**config.mk**
```make
export PLATFORM = asap7
export DESIGN_NAME = ps2_key_decoder
export DESIGN_NICKNAME = d
export VERILOG_FILES = /design/src/rtl/ps2_key_decoder.sv
export SDC_FILE = /design/constraint.sdc
export NUM_CORES = 1
export LEC_CHECK = 0
export BUFFER_PORTS_ARGS = -buffer_cell BUFx2_ASAP7_75t_R
export CAP_MARGIN = 20
export CORE_ASPECT_RATIO = 1.5
export CORE_MARGIN = 3
export CORE_UTILIZATION = 45
export CORNER = WC
export CTS_BUF_LIST = BUFx4_ASAP7_75t_R BUFx8_ASAP7_75t_R
export DETAILED_ROUTE_END_ITERATION = 8
export GPL_TIMING_DRIVEN = 0
export PLACE_DENSITY_LB_ADDON = 0.2
export SYNTH_ARGS = -nofsm -noshare
export SYNTH_HDL_FRONTEND = slang
export SYNTH_SLANG_ARGS = --single-unit
export TNS_END_PERCENT = 50
```
**constraint.sdc**
```tcl
# times in ps, capacitances in fF
create_clock -name clk -period 510 [get_ports clk]
set_clock_uncertainty 15 [all_clocks]
set_input_delay 102 -clock clk [delete_from_list [all_inputs] [get_ports clk]]
set_output_delay 102 -clock clk [all_outputs]
set_load 1 [all_outputs]
```
**src/rtl/ps2_key_decoder.sv**
```systemverilog
// PS/2 keyboard receiver: synchronizes and filters the PS/2 clock, frames
// 11-bit serial words, and turns make-codes of hex keys 0-9/A-F into a
// 4-bit key value with a one-cycle valid strobe.
//
// state    | meaning
// ---------+------------------------------------------------------------
// S_IDLE   | waiting for a start bit (data=0 on a filtered falling edge)
// S_RECV   | shifting in the 8 data bits, LSB first
// S_PARITY | capturing the odd-parity bit
// S_STOP   | checking stop bit and parity, then handing the byte to decode
module ps2_key_decoder #(
  parameter int FILTER  = 8,
  parameter int TIMEOUT = 100000
) (
  input  logic       clk,
  input  logic       rst_n,
  input  logic       ps2_clk,
  input  logic       ps2_data,
  output logic [3:0] key_code,
  output logic       key_valid,
  output logic       frame_err
);

  localparam int FW = (FILTER  > 1) ? $clog2(FILTER + 1)  : 1;
  localparam int TW = (TIMEOUT > 1) ? $clog2(TIMEOUT + 1) : 1;

  typedef enum logic [1:0] {S_IDLE, S_RECV, S_PARITY, S_STOP} state_t;

  logic          clk_s1_q, clk_s2_q, dat_s1_q, dat_s2_q;
  logic [FW-1:0] filt_cnt_q, filt_cnt_d;
  logic          filt_clk_q, filt_clk_d;
  logic          fall_q;

  state_t        state_q, state_d;
  logic [2:0]    bit_cnt_q, bit_cnt_d;
  logic [7:0]    shift_q, shift_d;
  logic          par_q, par_d;
  logic [TW-1:0] tmo_q, tmo_d;
  logic          brk_q, brk_d, ext_q, ext_d;
  logic [3:0]    key_code_q, key_code_d;
  logic          key_valid_q, key_valid_d;
  logic          frame_err_q, frame_err_d;

  logic          tmo_hit, byte_ok, map_hit;
  logic [3:0]    map_val;

  // Filtered clock flips only after FILTER consecutive samples disagree with it.
  always_comb begin
    filt_cnt_d = '0;
    filt_clk_d = filt_clk_q;
    if (clk_s2_q != filt_clk_q) begin
      if (filt_cnt_q == FW'(FILTER - 1)) filt_clk_d = clk_s2_q;
      else                               filt_cnt_d = filt_cnt_q + 1'b1;
    end
  end

  // Synchronizers, glitch filter and registered falling-edge strobe.
  always_ff @(posedge clk) begin
    if (!rst_n) begin
      clk_s1_q   <= 1'b1;
      clk_s2_q   <= 1'b1;
      dat_s1_q   <= 1'b1;
      dat_s2_q   <= 1'b1;
      filt_cnt_q <= '0;
      filt_clk_q <= 1'b1;
      fall_q     <= 1'b0;
    end else begin
      clk_s1_q   <= ps2_clk;
      clk_s2_q   <= clk_s1_q;
      dat_s1_q   <= ps2_data;
      dat_s2_q   <= dat_s1_q;
      filt_cnt_q <= filt_cnt_d;
      filt_clk_q <= filt_clk_d;
      fall_q     <= filt_clk_q & ~filt_clk_d;
    end
  end

  // Make-code lookup for the sixteen hex keys.
  always_comb begin
    map_hit = 1'b1;
    map_val = 4'h0;
    case (shift_q)
      8'h45: map_val = 4'h0;
      8'h16: map_val = 4'h1;
      8'h1E: map_val = 4'h2;
      8'h26: map_val = 4'h3;
      8'h25: map_val = 4'h4;
      8'h2E: map_val = 4'h5;
      8'h36: map_val = 4'h6;
      8'h3D: map_val = 4'h7;
      8'h3E: map_val = 4'h8;
      8'h46: map_val = 4'h9;
      8'h1C: map_val = 4'hA;
      8'h32: map_val = 4'hB;
      8'h21: map_val = 4'hC;
      8'h23: map_val = 4'hD;
      8'h24: map_val = 4'hE;
      8'h2B: map_val = 4'hF;
      default: map_hit = 1'b0;
    endcase
  end

  // Frame FSM, timeout watchdog and break/extended decode.
  always_comb begin
    state_d     = state_q;
    bit_cnt_d   = bit_cnt_q;
    shift_d     = shift_q;
    par_d       = par_q;
    brk_d       = brk_q;
    ext_d       = ext_q;
    key_code_d  = key_code_q;
    key_valid_d = 1'b0;
    frame_err_d = 1'b0;
    byte_ok     = 1'b0;

    // tmo_q holds the number of cycles since the last fall, so the error
    // registers exactly TIMEOUT cycles after that fall.
    tmo_hit = (state_q != S_IDLE) && (tmo_q == TW'(TIMEOUT - 1));
    if (fall_q)                 tmo_d = TW'(1);
    else if (state_q == S_IDLE) tmo_d = '0;
    else                        tmo_d = tmo_q + 1'b1;

    if (tmo_hit) begin
      // A fall coinciding with the timeout is deliberately dropped.
      state_d     = S_IDLE;
      bit_cnt_d   = '0;
      tmo_d       = '0;
      frame_err_d = 1'b1;
    end else if (fall_q) begin
      case (state_q)
        S_IDLE: begin
          if (!dat_s2_q) begin
            state_d   = S_RECV;
            bit_cnt_d = '0;
          end
        end
        S_RECV: begin
          shift_d   = {dat_s2_q, shift_q[7:1]};
          bit_cnt_d = bit_cnt_q + 1'b1;
          if (bit_cnt_q == 3'd7) state_d = S_PARITY;
        end
        S_PARITY: begin
          par_d   = dat_s2_q;
          state_d = S_STOP;
        end
        S_STOP: begin
          state_d = S_IDLE;
          if (dat_s2_q && (^{shift_q, par_q})) byte_ok     = 1'b1;
          else                                 frame_err_d = 1'b1;
        end
        default: state_d = S_IDLE;
      endcase
    end

    if (byte_ok) begin
      if (shift_q == 8'hF0) begin
        brk_d = 1'b1;
      end else if (shift_q == 8'hE0) begin
        ext_d = 1'b1;
      end else if (brk_q || ext_q) begin
        brk_d = 1'b0;
        ext_d = 1'b0;
      end else if (map_hit) begin
        key_code_d  = map_val;
        key_valid_d = 1'b1;
      end
    end
  end

  // FSM, decode flags and registered outputs.
  always_ff @(posedge clk) begin
    if (!rst_n) begin
      state_q     <= S_IDLE;
      bit_cnt_q   <= '0;
      shift_q     <= '0;
      par_q       <= 1'b0;
      tmo_q       <= '0;
      brk_q       <= 1'b0;
      ext_q       <= 1'b0;
      key_code_q  <= 4'h0;
      key_valid_q <= 1'b0;
      frame_err_q <= 1'b0;
    end else begin
      state_q     <= state_d;
      bit_cnt_q   <= bit_cnt_d;
      shift_q     <= shift_d;
      par_q       <= par_d;
      tmo_q       <= tmo_d;
      brk_q       <= brk_d;
      ext_q       <= ext_d;
      key_code_q  <= key_code_d;
      key_valid_q <= key_valid_d;
      frame_err_q <= frame_err_d;
    end
  end

  assign key_code  = key_code_q;
  assign key_valid = key_valid_q;
  assign frame_err = frame_err_q;

endmodule

```
# After elaboration in Yosys (flattened, before gate mapping)
# Index checks and enable logic that the tools add are counted.
[word_totals] out_inout_bits=6 wordCells=103 regBits=49 inputBits=4
[classes] mux=24 bitwise_logic=9 n_addsub=3 n_eq_ne=28 reduce_logical=21
[op_table] operator="8-bit by 6-bit == test with 1-bit output, second input constant" count=11
[op_table] operator="4-bit case mux with 15 select lines" count=1
[op_table] operator="8-bit by 5-bit == test with 1-bit output, second input constant" count=3
[op_table] operator="1-bit two-way mux" count=18
[op_table] operator="3-bit AND reduction" count=6
[op_table] operator="17-bit by 1-bit adder with 17-bit output, second input constant" count=1
[op_table] operator="17-bit == test, second input constant" count=1
[op_table] operator="8-bit by 7-bit == test with 1-bit output, second input constant" count=2
[op_table] operator="8-bit == test, second input constant" count=2
[op_table] operator="16-bit OR reduction" count=1
[op_table] operator="9-bit XOR reduction" count=1
[op_table] operator="1-bit inverter" count=8
[op_table] operator="2-bit case mux with 4 select lines" count=1
[op_table] operator="2-bit nonzero test" count=4
[op_table] operator="2-bit != test, second input constant" count=3
[op_table] operator="3-bit case mux with 2 select lines" count=1
[op_table] operator="5-bit AND reduction" count=1
[op_table] operator="5-bit OR reduction" count=1
[op_table] operator="4-bit by 1-bit adder with 4-bit output, second input constant" count=1
[op_table] operator="2-bit == test, second input constant" count=2
[op_table] operator="4-bit by 3-bit == test with 1-bit output, second input constant" count=1
[op_table] operator="2-bit two-way mux" count=2
[op_table] operator="4-bit OR reduction" count=1
[op_table] operator="3-bit by 1-bit adder with 3-bit output, second input constant" count=1
[op_table] operator="10 further kinds" count=11

# Depth between registers and ports, before layout
# Gate-level depths: netlist (run 1).
[logic_depth] ltp_word=8 ltp_mapped=9 depth_no_buf=7

# Worst setup path after synthesis (run 1)
# No wires, ideal clock.
[synth_timing] path_kind="register to register" start="register tmo_q[0]" end="register tmo_q[15]" path_slack_ps=-73.1 n_path_buf=0 period_less_slack_ps=583.1 setup_time_ps=28.2 stages_incl_launch_ff=8 t_arrival_ps=540.0 t_required_ps=466.8 path_cell_list="DFFHQNx1 > OR5x2 > OR5x2 > OR3x1 > OR2x2 > OR3x1 > XOR2x2 > AND2x2"
[synth_between] elab_chain_cells=3 word_cells_on_any_way=4 classes_between="add/sub: 1; eq/ne: 1; reduce/logical: 2"
[synth_lines] element="start, declared" line="38" text="logic [TW-1:0] tmo_q, tmo_d;"
[synth_lines] element="start signal, assigned" line="188" text="tmo_q <= tmo_d;"
[synth_lines] element="parallel branches: the longest is 3 deep, another holds 17-bit by 1-bit adder with 17-bit output"
# Parallel ways; which one is timed is not known.
# A chain may end at the register's enable or synchronous reset.

# Worst setup path after layout (run 1)
[layout_timing] start="register tmo_q[2]" end="register tmo_q[15]"
# The elaborated chain is that of the path after synthesis.

==> reports/qor_table.md, run 1 <==
| Parameter | This run | Unit |
|---|---|---|
| Wire length of the first global-routing pass | 1060 | um |
| Core region area | 79.3 | um^2 |
| Number of cells on the worst hold path | 2 | - |
| Number of global-route vias before repair | 2502 | - |
| Io pins | 10 | - |
| Portion of the post-synthesis area used by sequential elements | 0.389 | - |
| Biggest area consumer among synthesized cells | DFFHQNx1 | - |
| Combined flip-flop and latch cell area | 14.3 | um^2 |
| Cell-internal power | 0.107 | mW |
| Violations in the final reports | setup timing | - |
| Antenna Cells | 0 | - |
| Clock group share of total power | 0.334 | - |
| Via count | 2613 | - |
| Routed length on M4 | 29 | um |
| Total die area | 228 | um^2 |
| Post-cts hold buffer count | 0 | - |
| Gate Count Post-Synth | 290 | - |
| VDD IR max | 0.00181 | V |
| Endpoints failing hold | 0 | - |
| Number of max-capacitance violations reported | 0 | - |
| Relative slew slack | 0.718 | - |
| CTS tree | done | - |
| Proportion of power drawn by combinational gates | 0.022 | - |
| Pre-Repair DR Iteration Count | 4 | - |
| Area fraction of the dominant cell type after synthesis | 0.389 | - |
| Instance count on the critical path | 7 | - |
| Count of input and output buffers | 9 | - |
| Overall power consumption | 0.139 | mW |
| CTS buffer count | 5 | - |
| Worst Tran Pin Value | 90.3 | ps |
| Most common cell after layout, fill and taps aside | DFFHQNx1 | - |
| Non-filler cells in the finished layout | 412 | - |
| Signal arrival time at the worst endpoint | 590 | ps |
| Die height | 17.1 | um |
| Final weighted congestion in routability-driven placement | 0.565 | - |
| Fraction of power spent switching nets | 0.227 | - |
| CTS Buffer Depth | 2 | - |
| Power per standard cell area | 3180 | nW/um^2 |
| Total number of yosys warnings | 1 | - |
| Largest net degree at the start of global routing | 17 | - |
| Overflow after GRT | 0 | - |
| Count of unique library cells instantiated by Yosys | 27 | - |
| Drt total wl | 655 | um |
| CTS root buffer | BUFx4 | - |
| Critical Path Slowest Stage Cell | OR5x2 | - |
| Die Wd | 13.4 | um |
| Path class of the lowest-slack min-delay path | input port to flop | - |
| Number of cells in the design after placement | 379 | - |
| Antenna Violating Nets Remaining | 0 | - |
| Nets in the synthesized netlist | 294 | - |
| Leading cell types by total area after synthesis | DFFHQNx1 (39%), AND3x1 (6.9%), OA211x2 (5.7%) | - |
| Max Clk Rate | 1850 | MHz |
| Total buffers and inverters traversed by the critical path | 0 | - |
| Synthesis-to-finish area growth | 18.7 | % |
| Number of rows created at floorplan | 40 | - |
| Number of DRC markers in iteration 0 | 112 | - |
| Setup Viol. Count Final | 8 | - |
| Switching pwr | 0.0315 | mW |
| Ratio of cells with drive above 1 in the final layout | 0.422 | - |
| Slowest stage delay, CP | 92 | ps |
| Top routing layer used | M5 | - |
| Max-slew violation count | 0 | - |
| Pleak | 636 | nW |
| Detail Route M3 WL | 371 | um |
| Post-DR wirelength/cell | 1.59 | um |
| Number of cell instances on the worst register-to-register path | 7 | - |
| Clock-pin slew of the registers on the worst-case setup and hold paths | 42 | ps |
| Sort of element at the end of the critical path | flop | - |
| Utilization after layout | 0.550 | - |
| Maximum level of the CTS H-tree | 2 | - |
| Worst-Skew Late Latency | 86 | ps |
| Series of cell instances along the critical path | OR5x2 > OR5x2 > OR3x1 > OR2x2 > OR3x1 > XOR2x2 > AND2x2 | - |
| Launching element type of the critical path | flop | - |
| Ratio of final minimum period to clock period | 1.06 | - |
| Required @ worst endpoint | 561 | ps |
| Net count of the finished layout | 335 | - |
| Average instance area after synthesis | 0.127 | um^2 |
| Netlist area before placement | 36.7 | um^2 |
| DPL Wire Length | 469 | um |
| WS Path Type | flop to flop | - |
| Cell family contributing the most delay on the critical path | simple AND/OR/NAND/NOR gates | - |
| Area of the multi-input gates | 20.0 | um^2 |
| Drt drc | 0 | - |
| Setup WS post-layout | -29.6 | ps |
| Post-route minimum period | 540 | ps |
| Via density per instance | 6.34 | - |
| Unrepaired setup endpoints after global routing | true | - |
| Filler cell count in the final layout | 449 | - |
| Worst Hold Margin | 33.4 | ps |
| Worst Path Max Fanout | 4 | - |
| GRT Overall Usage | 0.0347 | - |
| Outcome | complete, but fails checks | - |
| Sequential fraction of design power | 0.645 | - |
| Worst setup slack after placement | -95.5 | ps |
| FF+latch count, synth | 49 | - |
| Starting Density | 0.463 | - |
| M2 wire length | 229 | um |
| Number of clock sinks seen by CTS | 49 | - |
| Most used cells in the layout excluding fill and tap cells | DFFHQNx1 (49), BUFx2 (44), AND3x1 (27) | - |
==> sequential cells by signal, summed over array words and instances, names as in the netlist, 2 cells and up <==
signal	flops
bit_cnt_q	3
filt_cnt_q	4
key_code	4
shift_q	8
state_q	2
tmo_q	17
==> area by class of cell <==
class / instances / share of cell area
Multi-Input combinational cell: 189 / 0.460
Sequential cell: 49 / 0.328
Timing Repair Buffer: 35 / 0.0672
Tap cell: 80 / 0.0535
Buffer: 22 / 0.0431
Inverter: 29 / 0.0311
Clock buffer: 5 / 0.0117
Clock inverter: 3 / 0.00602
==> power groups by stage <==
| stage | Combinational (mW) | Sequential (mW) | Clock, mW |
|---|---|---|---|
| 6_report | 0.00303 | 0.0895 | 0.0463 |
| 5_1_grt | 0.00316 | 0.0895 | 0.0501 |
| 4_1_cts | 0.00287 | 0.0895 | 0.0476 |
| 3_5_place_dp | 0.00271 | 0.0934 | 0 |
| 3_3_place_gp | 0.00269 | 0.0934 | 0 |
| 2_1_floorplan | 0.00199 | 0.0934 | 0 |
==> cell families (layout without fill, tap and decap cells) <==
kind of cell | count (synthesis) | in the layout | share of synthesized area
AO/OA/AOI/OAI | 44 | 44 | 0.135
XOR/XNOR | 15 | 15 | 0.0655
buffers and inverters | 52 | 94 | 0.0806
flip-flops | 49 | 49 | 0.389
AND/OR/NAND/NOR | 130 | 130 | 0.330
==> worst paths after layout <==
check,endpoint,slack (ps),start
hold / removal,clk_s1_q,33,ps2_clk
hold reg to reg,clk_s2_q,45,clk_s1_q
setup / recovery,tmo_q[15],-30,tmo_q[2]
setup reg to reg,tmo_q[15],-30,tmo_q[2]
==> worst reg2reg max path: stages (launching register included) <==
cell      delay, ps
DFFHQNx1         88
OR5x2            92
OR5x2            91
OR3x1            50
OR2x2            40
OR3x1            60
XOR2x2           57
AND2x2           28
==> Yosys cell counts <==
cell / number
DFFHQNx1: 49
AND3x1: 29
INVx1: 28
BUFx2: 23
OR3x1: 21
NAND2x1: 19
OA211x2: 18
AND4x1: 16
AND2x2: 12
OR2x2: 12
AO21x1: 9
XNOR2x2: 9
NOR2x1: 8
OAI21x1: 6
XOR2x2: 6
OA21x2: 4
AND5x1: 3
AO32x1: 3
OR4x1: 3
AOI211x1: 2
NAND3x1: 2
NOR3x1: 2
OR5x2: 2
AND3x2: 1
AO22x1: 1
AOI21x1: 1
INVx2: 1
==> stage by stage <==
| step | area, um^2 | setup TNS (ps) |
|---|---|---|
| 2_1_floorplan | 36.8 | -132 |
| 3_3_place_gp | 39.8 | -624 |
| 3_5_place_dp | 39.8 | -679 |
| 4_1_cts | 42.8 | -54.3 |
| 5_1_grt | 43.6 | -308 |
| 6_report | 43.6 | -87.3 |
==> metal layers <==
metal / track usage / vias to the layer above
M1: - / 1078
M2: 0.0586 / 1432
M3: 0.0836 / 85
M4: 0.0102 / 18
M5: 0.0133 / 0
M6: 0 / 0
M7: 0 / -
==> timing repair <==
item / 4_1_cts / 5_1_grt
pin swaps: 14 / 10
setup buffers: 23 / 4
resized for setup: 15 / 8
setup endpoints to repair: 20 / 16
(Power assumes the default switching activity.)
==> run 2: changes to the inputs <==
--- a/config.mk
+++ b/config.mk
@@ -8,12 +8,10 @@
 export BUFFER_PORTS_ARGS = -buffer_cell BUFx2_ASAP7_75t_R
 export CAP_MARGIN = 20
 export CORE_ASPECT_RATIO = 1.5
-export CORE_MARGIN = 3
 export CORE_UTILIZATION = 45
 export CORNER = WC
 export CTS_BUF_LIST = BUFx4_ASAP7_75t_R BUFx8_ASAP7_75t_R
 export DETAILED_ROUTE_END_ITERATION = 8
-export GPL_TIMING_DRIVEN = 0
 export PLACE_DENSITY_LB_ADDON = 0.2
 export SYNTH_ARGS = -nofsm -noshare
 export SYNTH_HDL_FRONTEND = slang
==> run 2 against run 1 <==
Compared with the run above: the flow still finishes with violations (setup timing); worst setup slack better by 8.6 ps; non-clock buffer count is 20 lower; global-route usage up 2.8 points.
==> reports/qor_table.md, run 2 (synthesis gave the netlist of run 1 again) <==
| Parameter | This run | Unit | Change |
|---|---|---|---|
| Violations in the final reports | setup timing | - | unchanged |
| Count of input and output buffers | 9 | - | unchanged |
| Wire length of the first global-routing pass | 992 | um | was 1060 um |
| Critical Path Slowest Stage Cell | OR5x2 | - | unchanged |
| Biggest register | tmo_q | - | unchanged |
| Post-route design area | 41.4 | um^2 | was 43.6 um^2 |
| Cell family contributing the most delay on the critical path | simple AND/OR/NAND/NOR gates | - | unchanged |
| Post-DR wirelength/cell | 1.47 | um | was 1.59 um |
| Endpoints failing hold | 0 | - | unchanged |
| WS Path Type | flop to flop | - | unchanged |
| Required @ worst endpoint | 563 | ps | was 561 ps |
| Synthesis-to-finish area growth | 12.7 | % | was 18.7% |
| Pre-Repair DR Iteration Count | 3 | - | was 4 |
| Max Clk Rate | 1880 | MHz | was 1850 MHz |
| Ratio of cells with drive above 1 in the final layout | 0.365 | - | was 0.422 |
| Io pins | 10 | - | unchanged |
| Antenna Cells | 0 | - | unchanged |
| Fraction of power spent switching nets | 0.239 | - | was 0.227 |
| Setup WS post-layout | -21.0 | ps | was -29.6 ps |
| Registers with the most flip-flops | tmo_q: 17 flops, shift_q: 8 flops | - | unchanged |
| CTS tree | done | - | unchanged |
| CTS root buffer | BUFx4 | - | unchanged |
| Post-cts hold buffer count | 0 | - | unchanged |
| Slowest stage delay, CP | 91 | ps | was 92 ps |
| Net count of the finished layout | 315 | - | was 335 |
| Series of cell instances along the critical path | OR5x2 > OR5x2 > OR3x1 > OR2x2 > OR3x1 > XOR2x2 > AND2x2 | - | unchanged |
| Sequential fraction of design power | 0.632 | - | was 0.645 |
| Die height | 13.1 | um | was 17.1 um |
| Pleak | 559 | nW | was 636 nW |
| Ratio of final minimum period to clock period | 1.04 | - | was 1.06 |
| Post-route minimum period | 531 | ps | was 540 ps |
| Clock-pin slew of the registers on the worst-case setup and hold paths | 46 | ps | was 42 ps |
| Via count | 2453 | - | was 2613 |
| Cell-internal power | 0.107 | mW | about the same |
| Standard cell area after detailed placement | 40.1 | um^2 | was 39.8 um^2 |
| Die Wd | 9.38 | um | was 13.4 um |
| Relative slew slack | 0.614 | - | was 0.718 |
| Worst Path Max Fanout | 4 | - | unchanged |
| CTS Buffer Depth | 2 | - | unchanged |
| Drt total wl | 578 | um | was 655 um |
| Largest net degree at the start of global routing | 23 | - | was 17 |
| Unrepaired setup endpoints after global routing | true | - | unchanged |
| CTS buffer count | 5 | - | unchanged |
| Final weighted congestion in routability-driven placement | 0.565 | - | about the same |
| Flip-flop count of the largest register after layout | 17 | - | unchanged |
| DPL Wire Length | 440 | um | was 469 um |
| Power per standard cell area | 3420 | nW/um^2 | was 3180 nW/um^2 |
| Worst Tran Pin Value | 124 | ps | was 90.3 ps |
| Worst-Skew Late Latency | 86 | ps | about the same |
| Core region area | 79.3 | um^2 | unchanged |
| Proportion of power drawn by combinational gates | 0.018 | - | was 0.022 |
| Max-slew violation count | 0 | - | unchanged |
| GRT Overall Usage | 0.0624 | - | was 0.0347 |
| Number of max-capacitance violations reported | 0 | - | unchanged |
| Setup Viol. Count Final | 2 | - | was 8 |
| Maximum level of the CTS H-tree | 2 | - | unchanged |
| Total die area | 122 | um^2 | was 228 um^2 |
| Via density per instance | 6.26 | - | was 6.34 |
| Overflow after GRT | 0 | - | unchanged |
| Outcome | complete, but fails checks | - | unchanged |
| Clock group share of total power | 0.349 | - | was 0.334 |
| Number of clock sinks seen by CTS | 49 | - | unchanged |
| Worst Hold Margin | 29.3 | ps | was 33.4 ps |
| Most used cells in the layout excluding fill and tap cells | DFFHQNx1 (49), BUFx2 (35), AND3x1 (28) | - | was DFFHQNx1 (49), BUFx2 (44), AND3x1 (27) |
| Number of rows created at floorplan | 40 | - | unchanged |
| Switching pwr | 0.0338 | mW | was 0.0315 mW |
| Drt drc | 0 | - | unchanged |
| Signal arrival time at the worst endpoint | 584 | ps | was 590 ps |
| Sort of element at the end of the critical path | flop | - | unchanged |
| Starting Density | 0.463 | - | unchanged |
| Antenna Violating Nets Remaining | 0 | - | unchanged |
| Most common cell after layout, fill and taps aside | DFFHQNx1 | - | unchanged |
| VDD IR max | 0.00133 | V | was 0.00181 V |
| Path class of the lowest-slack min-delay path | input port to flop | - | unchanged |
| Number of global-route vias before repair | 2333 | - | was 2502 |
| Total buffers and inverters traversed by the critical path | 0 | - | unchanged |
| Launching element type of the critical path | flop | - | unchanged |
| Number of DRC markers in iteration 0 | 40 | - | was 112 |
## run 2: changes by cell type in the layout (fill, tap and decap cells not counted), sizes merged
cell	change
BUF	-20
CKINVDC	+1
INV	-1
## run 2: layout make-up
type	count	area [um^2]
fillers	429	37.9
multi-input cells	189	19.7
flip-flops and latches	49	14.3
repair buffers	37	2.78
well taps	80	2.33
inverters	29	1.30
clock inverters	3	0.525
clock buffers	5	0.510
## run 2: power groups by stage
stage	combinational [mW]	sequential, mW	clock, mW
3_5_place_dp	0.00245	0.0934	0
2_1_floorplan	0.00199	0.0934	0
3_3_place_gp	0.00246	0.0934	0
4_1_cts	0.00246	0.0894	0.0504
6_report	0.00257	0.0894	0.0494
5_1_grt	0.00271	0.0895	0.0532
## run 2: repair_timing
item,in CTS,in global routing
setup buffers,0,1
hold endpoints to repair,0,0
gates resized for setup,0,4
setup endpoints to repair,2,9
pin swaps,5,1
## run 2: worst paths after layout
check             startpoint  depth (start not counted)  slack, ps         to
hold / removal       ps2_clk                          2         29   clk_s1_q
hold reg to reg     clk_s1_q                          1         53   clk_s2_q
setup / recovery    tmo_q[0]                          7        -21  tmo_q[15]
setup reg to reg    tmo_q[0]                          7        -21  tmo_q[15]
## run 2: per-stage QoR
step	std cells	setup slack (ps)	setup TNS (ps)	power, mW	util
6_report	392	-21.0	-25.3	0.141	0.522
5_1_grt	392	-33.0	-52.9	0.145	0.522
4_1_cts	391	-20.2	-24.1	0.142	0.519
3_5_place_dp	383	-20.0	-25.2	0.0959	0.506
3_3_place_gp	383	-15.9	-15.9	0.0959	0.506
2_1_floorplan	290	-69.1	-132	0.0954	-
## run 2: per-layer routing
layer / wire length, um / GRT usage / up-vias
M7: 0 / 0 / -
M1: - / - / 1038
M3: 314 / 0.143 / 79
M5: 10 / 0.0200 / 0
M4: 31 / 0.0161 / 13
M6: 0 / 0 / 0
M2: 221 / 0.122 / 1323
==> run 3: changes to the inputs <==
--- a/config.mk
+++ b/config.mk
@@ -7,8 +7,10 @@
 export LEC_CHECK = 0
 export BUFFER_PORTS_ARGS = -buffer_cell BUFx2_ASAP7_75t_R
 export CAP_MARGIN = 20
+export CELL_PAD_IN_SITES_DETAIL_PLACEMENT = 2
+export CELL_PAD_IN_SITES_GLOBAL_PLACEMENT = 2
 export CORE_ASPECT_RATIO = 1.5
-export CORE_UTILIZATION = 45
+export CORE_UTILIZATION = 38
 export CORNER = WC
 export CTS_BUF_LIST = BUFx4_ASAP7_75t_R BUFx8_ASAP7_75t_R
 export DETAILED_ROUTE_END_ITERATION = 8
==> run 3 against run 2 <==
Compared with the run above: the flow still finishes with violations (setup timing); routed wire length rose by 22%; maximum frequency is 1.3% lower; final area up 1.9%; critical path depth unchanged; sequential share of layout area fell by 0.63 points; die area is 15% higher; global-route usage is 0.21 points higher; clock power decreased by 1%; largest power group unchanged; worst setup slack got worse by 6.9 ps; count of clock-buffer cells in the layout unchanged; utilization down 7.8 points; non-clock buffer count is 7 higher.
==> reports/qor_table.md, run 3 (synthesis gave the netlist of run 1 again) <==
| Parameter | This run | Unit | Change |
|---|---|---|---|
| Outcome | complete, but fails checks | - | unchanged |
| Violations in the final reports | setup timing | - | unchanged |
| Antenna Cells | 0 | - | unchanged |
| Unrepaired setup endpoints after global routing | true | - | unchanged |
| CTS buffer count | 5 | - | unchanged |
| Wire length of the first global-routing pass | 1150 | um | was 992 um |
| Fraction of power spent switching nets | 0.236 | - | was 0.239 |
| Post-DR wirelength/cell | 1.73 | um | was 1.47 um |
| Launching element type of the critical path | flop | - | unchanged |
| Drt total wl | 704 | um | was 578 um |
| DPL Wire Length | 558 | um | was 440 um |
| WS Path Type | flop to flop | - | unchanged |
| Net count of the finished layout | 322 | - | was 315 |
| Starting Density | 0.387 | - | was 0.463 |
| Power per standard cell area | 3340 | nW/um^2 | was 3420 nW/um^2 |
| Clock-pin slew of the registers on the worst-case setup and hold paths | 48 | ps | was 46 ps |
| Endpoints failing hold | 0 | - | unchanged |
| Biggest register | tmo_q | - | unchanged |
| Number of clock sinks seen by CTS | 49 | - | unchanged |
| Max Clk Rate | 1860 | MHz | was 1880 MHz |
| Switching pwr | 0.0333 | mW | was 0.0338 mW |
| Count of input and output buffers | 9 | - | unchanged |
| Antenna Violating Nets Remaining | 0 | - | unchanged |
| GRT Overall Usage | 0.0645 | - | was 0.0624 |
| Post-route minimum period | 538 | ps | was 531 ps |
| Sort of element at the end of the critical path | flop | - | unchanged |
| Largest net degree at the start of global routing | 23 | - | unchanged |
| Max-slew violation count | 0 | - | unchanged |
| Core region area | 94.9 | um^2 | was 79.3 um^2 |
| Maximum level of the CTS H-tree | 2 | - | unchanged |
| Worst-Skew Late Latency | 86 | ps | about the same |
| Worst Path Max Fanout | 4 | - | unchanged |
| Pre-Repair DR Iteration Count | 3 | - | unchanged |
| Ratio of final minimum period to clock period | 1.05 | - | was 1.04 |
| Post-cts hold buffer count | 0 | - | unchanged |
| Relative slew slack | 0.594 | - | was 0.614 |
| Worst setup slack after placement | -27.4 | ps | was -20.0 ps |
| CTS tree | done | - | unchanged |
| Number of DRC markers in iteration 0 | 35 | - | was 40 |
| VDD IR max | 0.00120 | V | was 0.00133 V |
| Number of rows created at floorplan | 44 | - | was 40 |
| Most common cell after layout, fill and taps aside | DFFHQNx1 | - | unchanged |
| Post-route design area | 42.2 | um^2 | was 41.4 um^2 |
| Final weighted congestion in routability-driven placement | 0.576 | - | was 0.565 |
| Required @ worst endpoint | 563 | ps | about the same |
| Number of global-route vias before repair | 2512 | - | was 2333 |
| Proportion of power drawn by combinational gates | 0.019 | - | was 0.018 |
| Clock group share of total power | 0.347 | - | was 0.349 |
| Cell-internal power | 0.107 | mW | about the same |
| Flip-flop count of the largest register after layout | 17 | - | unchanged |
| Pleak | 575 | nW | was 559 nW |
| Signal arrival time at the worst endpoint | 591 | ps | was 584 ps |
| Ratio of cells with drive above 1 in the final layout | 0.379 | - | was 0.365 |
| Worst Tran Pin Value | 130 | ps | was 124 ps |
| Drt drc | 0 | - | unchanged |
| CTS root buffer | BUFx4 | - | unchanged |
| Standard cell area after detailed placement | 40.7 | um^2 | was 40.1 um^2 |
| Setup WS post-layout | -27.9 | ps | was -21.0 ps |
| Via density per instance | 6.01 | - | was 6.26 |
| Die height | 14.0 | um | was 13.1 um |
| Path class of the lowest-slack min-delay path | input port to flop | - | unchanged |
| Via count | 2448 | - | was 2453 |
| Sequential fraction of design power | 0.635 | - | was 0.632 |
| Number of max-capacitance violations reported | 0 | - | unchanged |
| Synthesis-to-finish area growth | 14.8 | % | was 12.7% |
| Total die area | 141 | um^2 | was 122 um^2 |
| CTS Buffer Depth | 2 | - | unchanged |
| Io pins | 10 | - | unchanged |
| Most used cells in the layout excluding fill and tap cells | DFFHQNx1 (49), BUFx2 (39), AND3x1 (29) | - | was DFFHQNx1 (49), BUFx2 (35), AND3x1 (28) |
| Overflow after GRT | 0 | - | unchanged |
| Die Wd | 10.0 | um | was 9.38 um |
| Setup Viol. Count Final | 2 | - | unchanged |
| Registers with the most flip-flops | tmo_q: 17 flops, shift_q: 8 flops | - | unchanged |
-- run 3: stage by stage --
step                      cells  power, mW   util  setup TNS [ps]  hold slack [ps]
after floorplan             290     0.0954      -            -132             52.4
after global placement      396     0.0960  0.429           -25.3             52.8
after detailed placement    396     0.0961  0.429           -42.1             55.0
after CTS                   405      0.142  0.440           -47.2             26.7
after global routing        407      0.145  0.444           -96.0             24.1
final                       407      0.141  0.444           -43.3             29.1
-- run 3: worst max-delay path: stages (launching register included) --
cell and delay (ps):
DFFHQNx1 87, OR5x2 91, OR5x2 90, OR3x1 52, OR2x2 40, OR3x1 62, XOR2x2 56, AND2x2 28
-- run 3: final cells by class --
| type | count | area [um^2] |
|---|---|---|
| multi-input combinational | 189 | 19.7 |
| fill | 643 | 52.8 |
| timing repair buffer | 44 | 3.34 |
| tap | 88 | 2.57 |
| inverter | 29 | 1.30 |
| sequential | 49 | 14.3 |
| clock inverter | 3 | 0.510 |
| clock buffer | 5 | 0.510 |
-- run 3: path summary, 6_finish.rpt --
path	from	end	slack, ps	cells after the start
worst max-delay path	tmo_q[0]	tmo_q[15]	-28	7
worst min-delay path	ps2_clk	clk_s1_q	29	2
worst max register to register	tmo_q[0]	tmo_q[15]	-28	7
worst min register to register	dat_s1_q	dat_s2_q	54	1
-- run 3: timing repair --
item	in CTS	in global routing
gates cloned	0	0
resized for setup	0	5
pin swaps	5	8
endpoints found under the hold margin	0	0
setup buffers	1	2
setup endpoints to repair	3	9
-- run 3: per-layer routing --
metal,vias to the layer above,routed length (um),global-route usage
M1,1052,-,-
M2,1342,251,0.113
M3,43,416,0.158
M4,11,19,0.0146
M5,0,17,0.0205
M6,0,0,0
M7,-,0,0
-- run 3: power by group through the flow --
stage / Combinational (mW) / Sequential, mW / Clock, mW
finish: 0.00263 / 0.0895 / 0.0489
detailed placement: 0.00265 / 0.0934 / 0
floorplan: 0.00199 / 0.0934 / 0
CTS: 0.00266 / 0.0895 / 0.0503
global placement: 0.00262 / 0.0934 / 0
global route: 0.00278 / 0.0895 / 0.0525
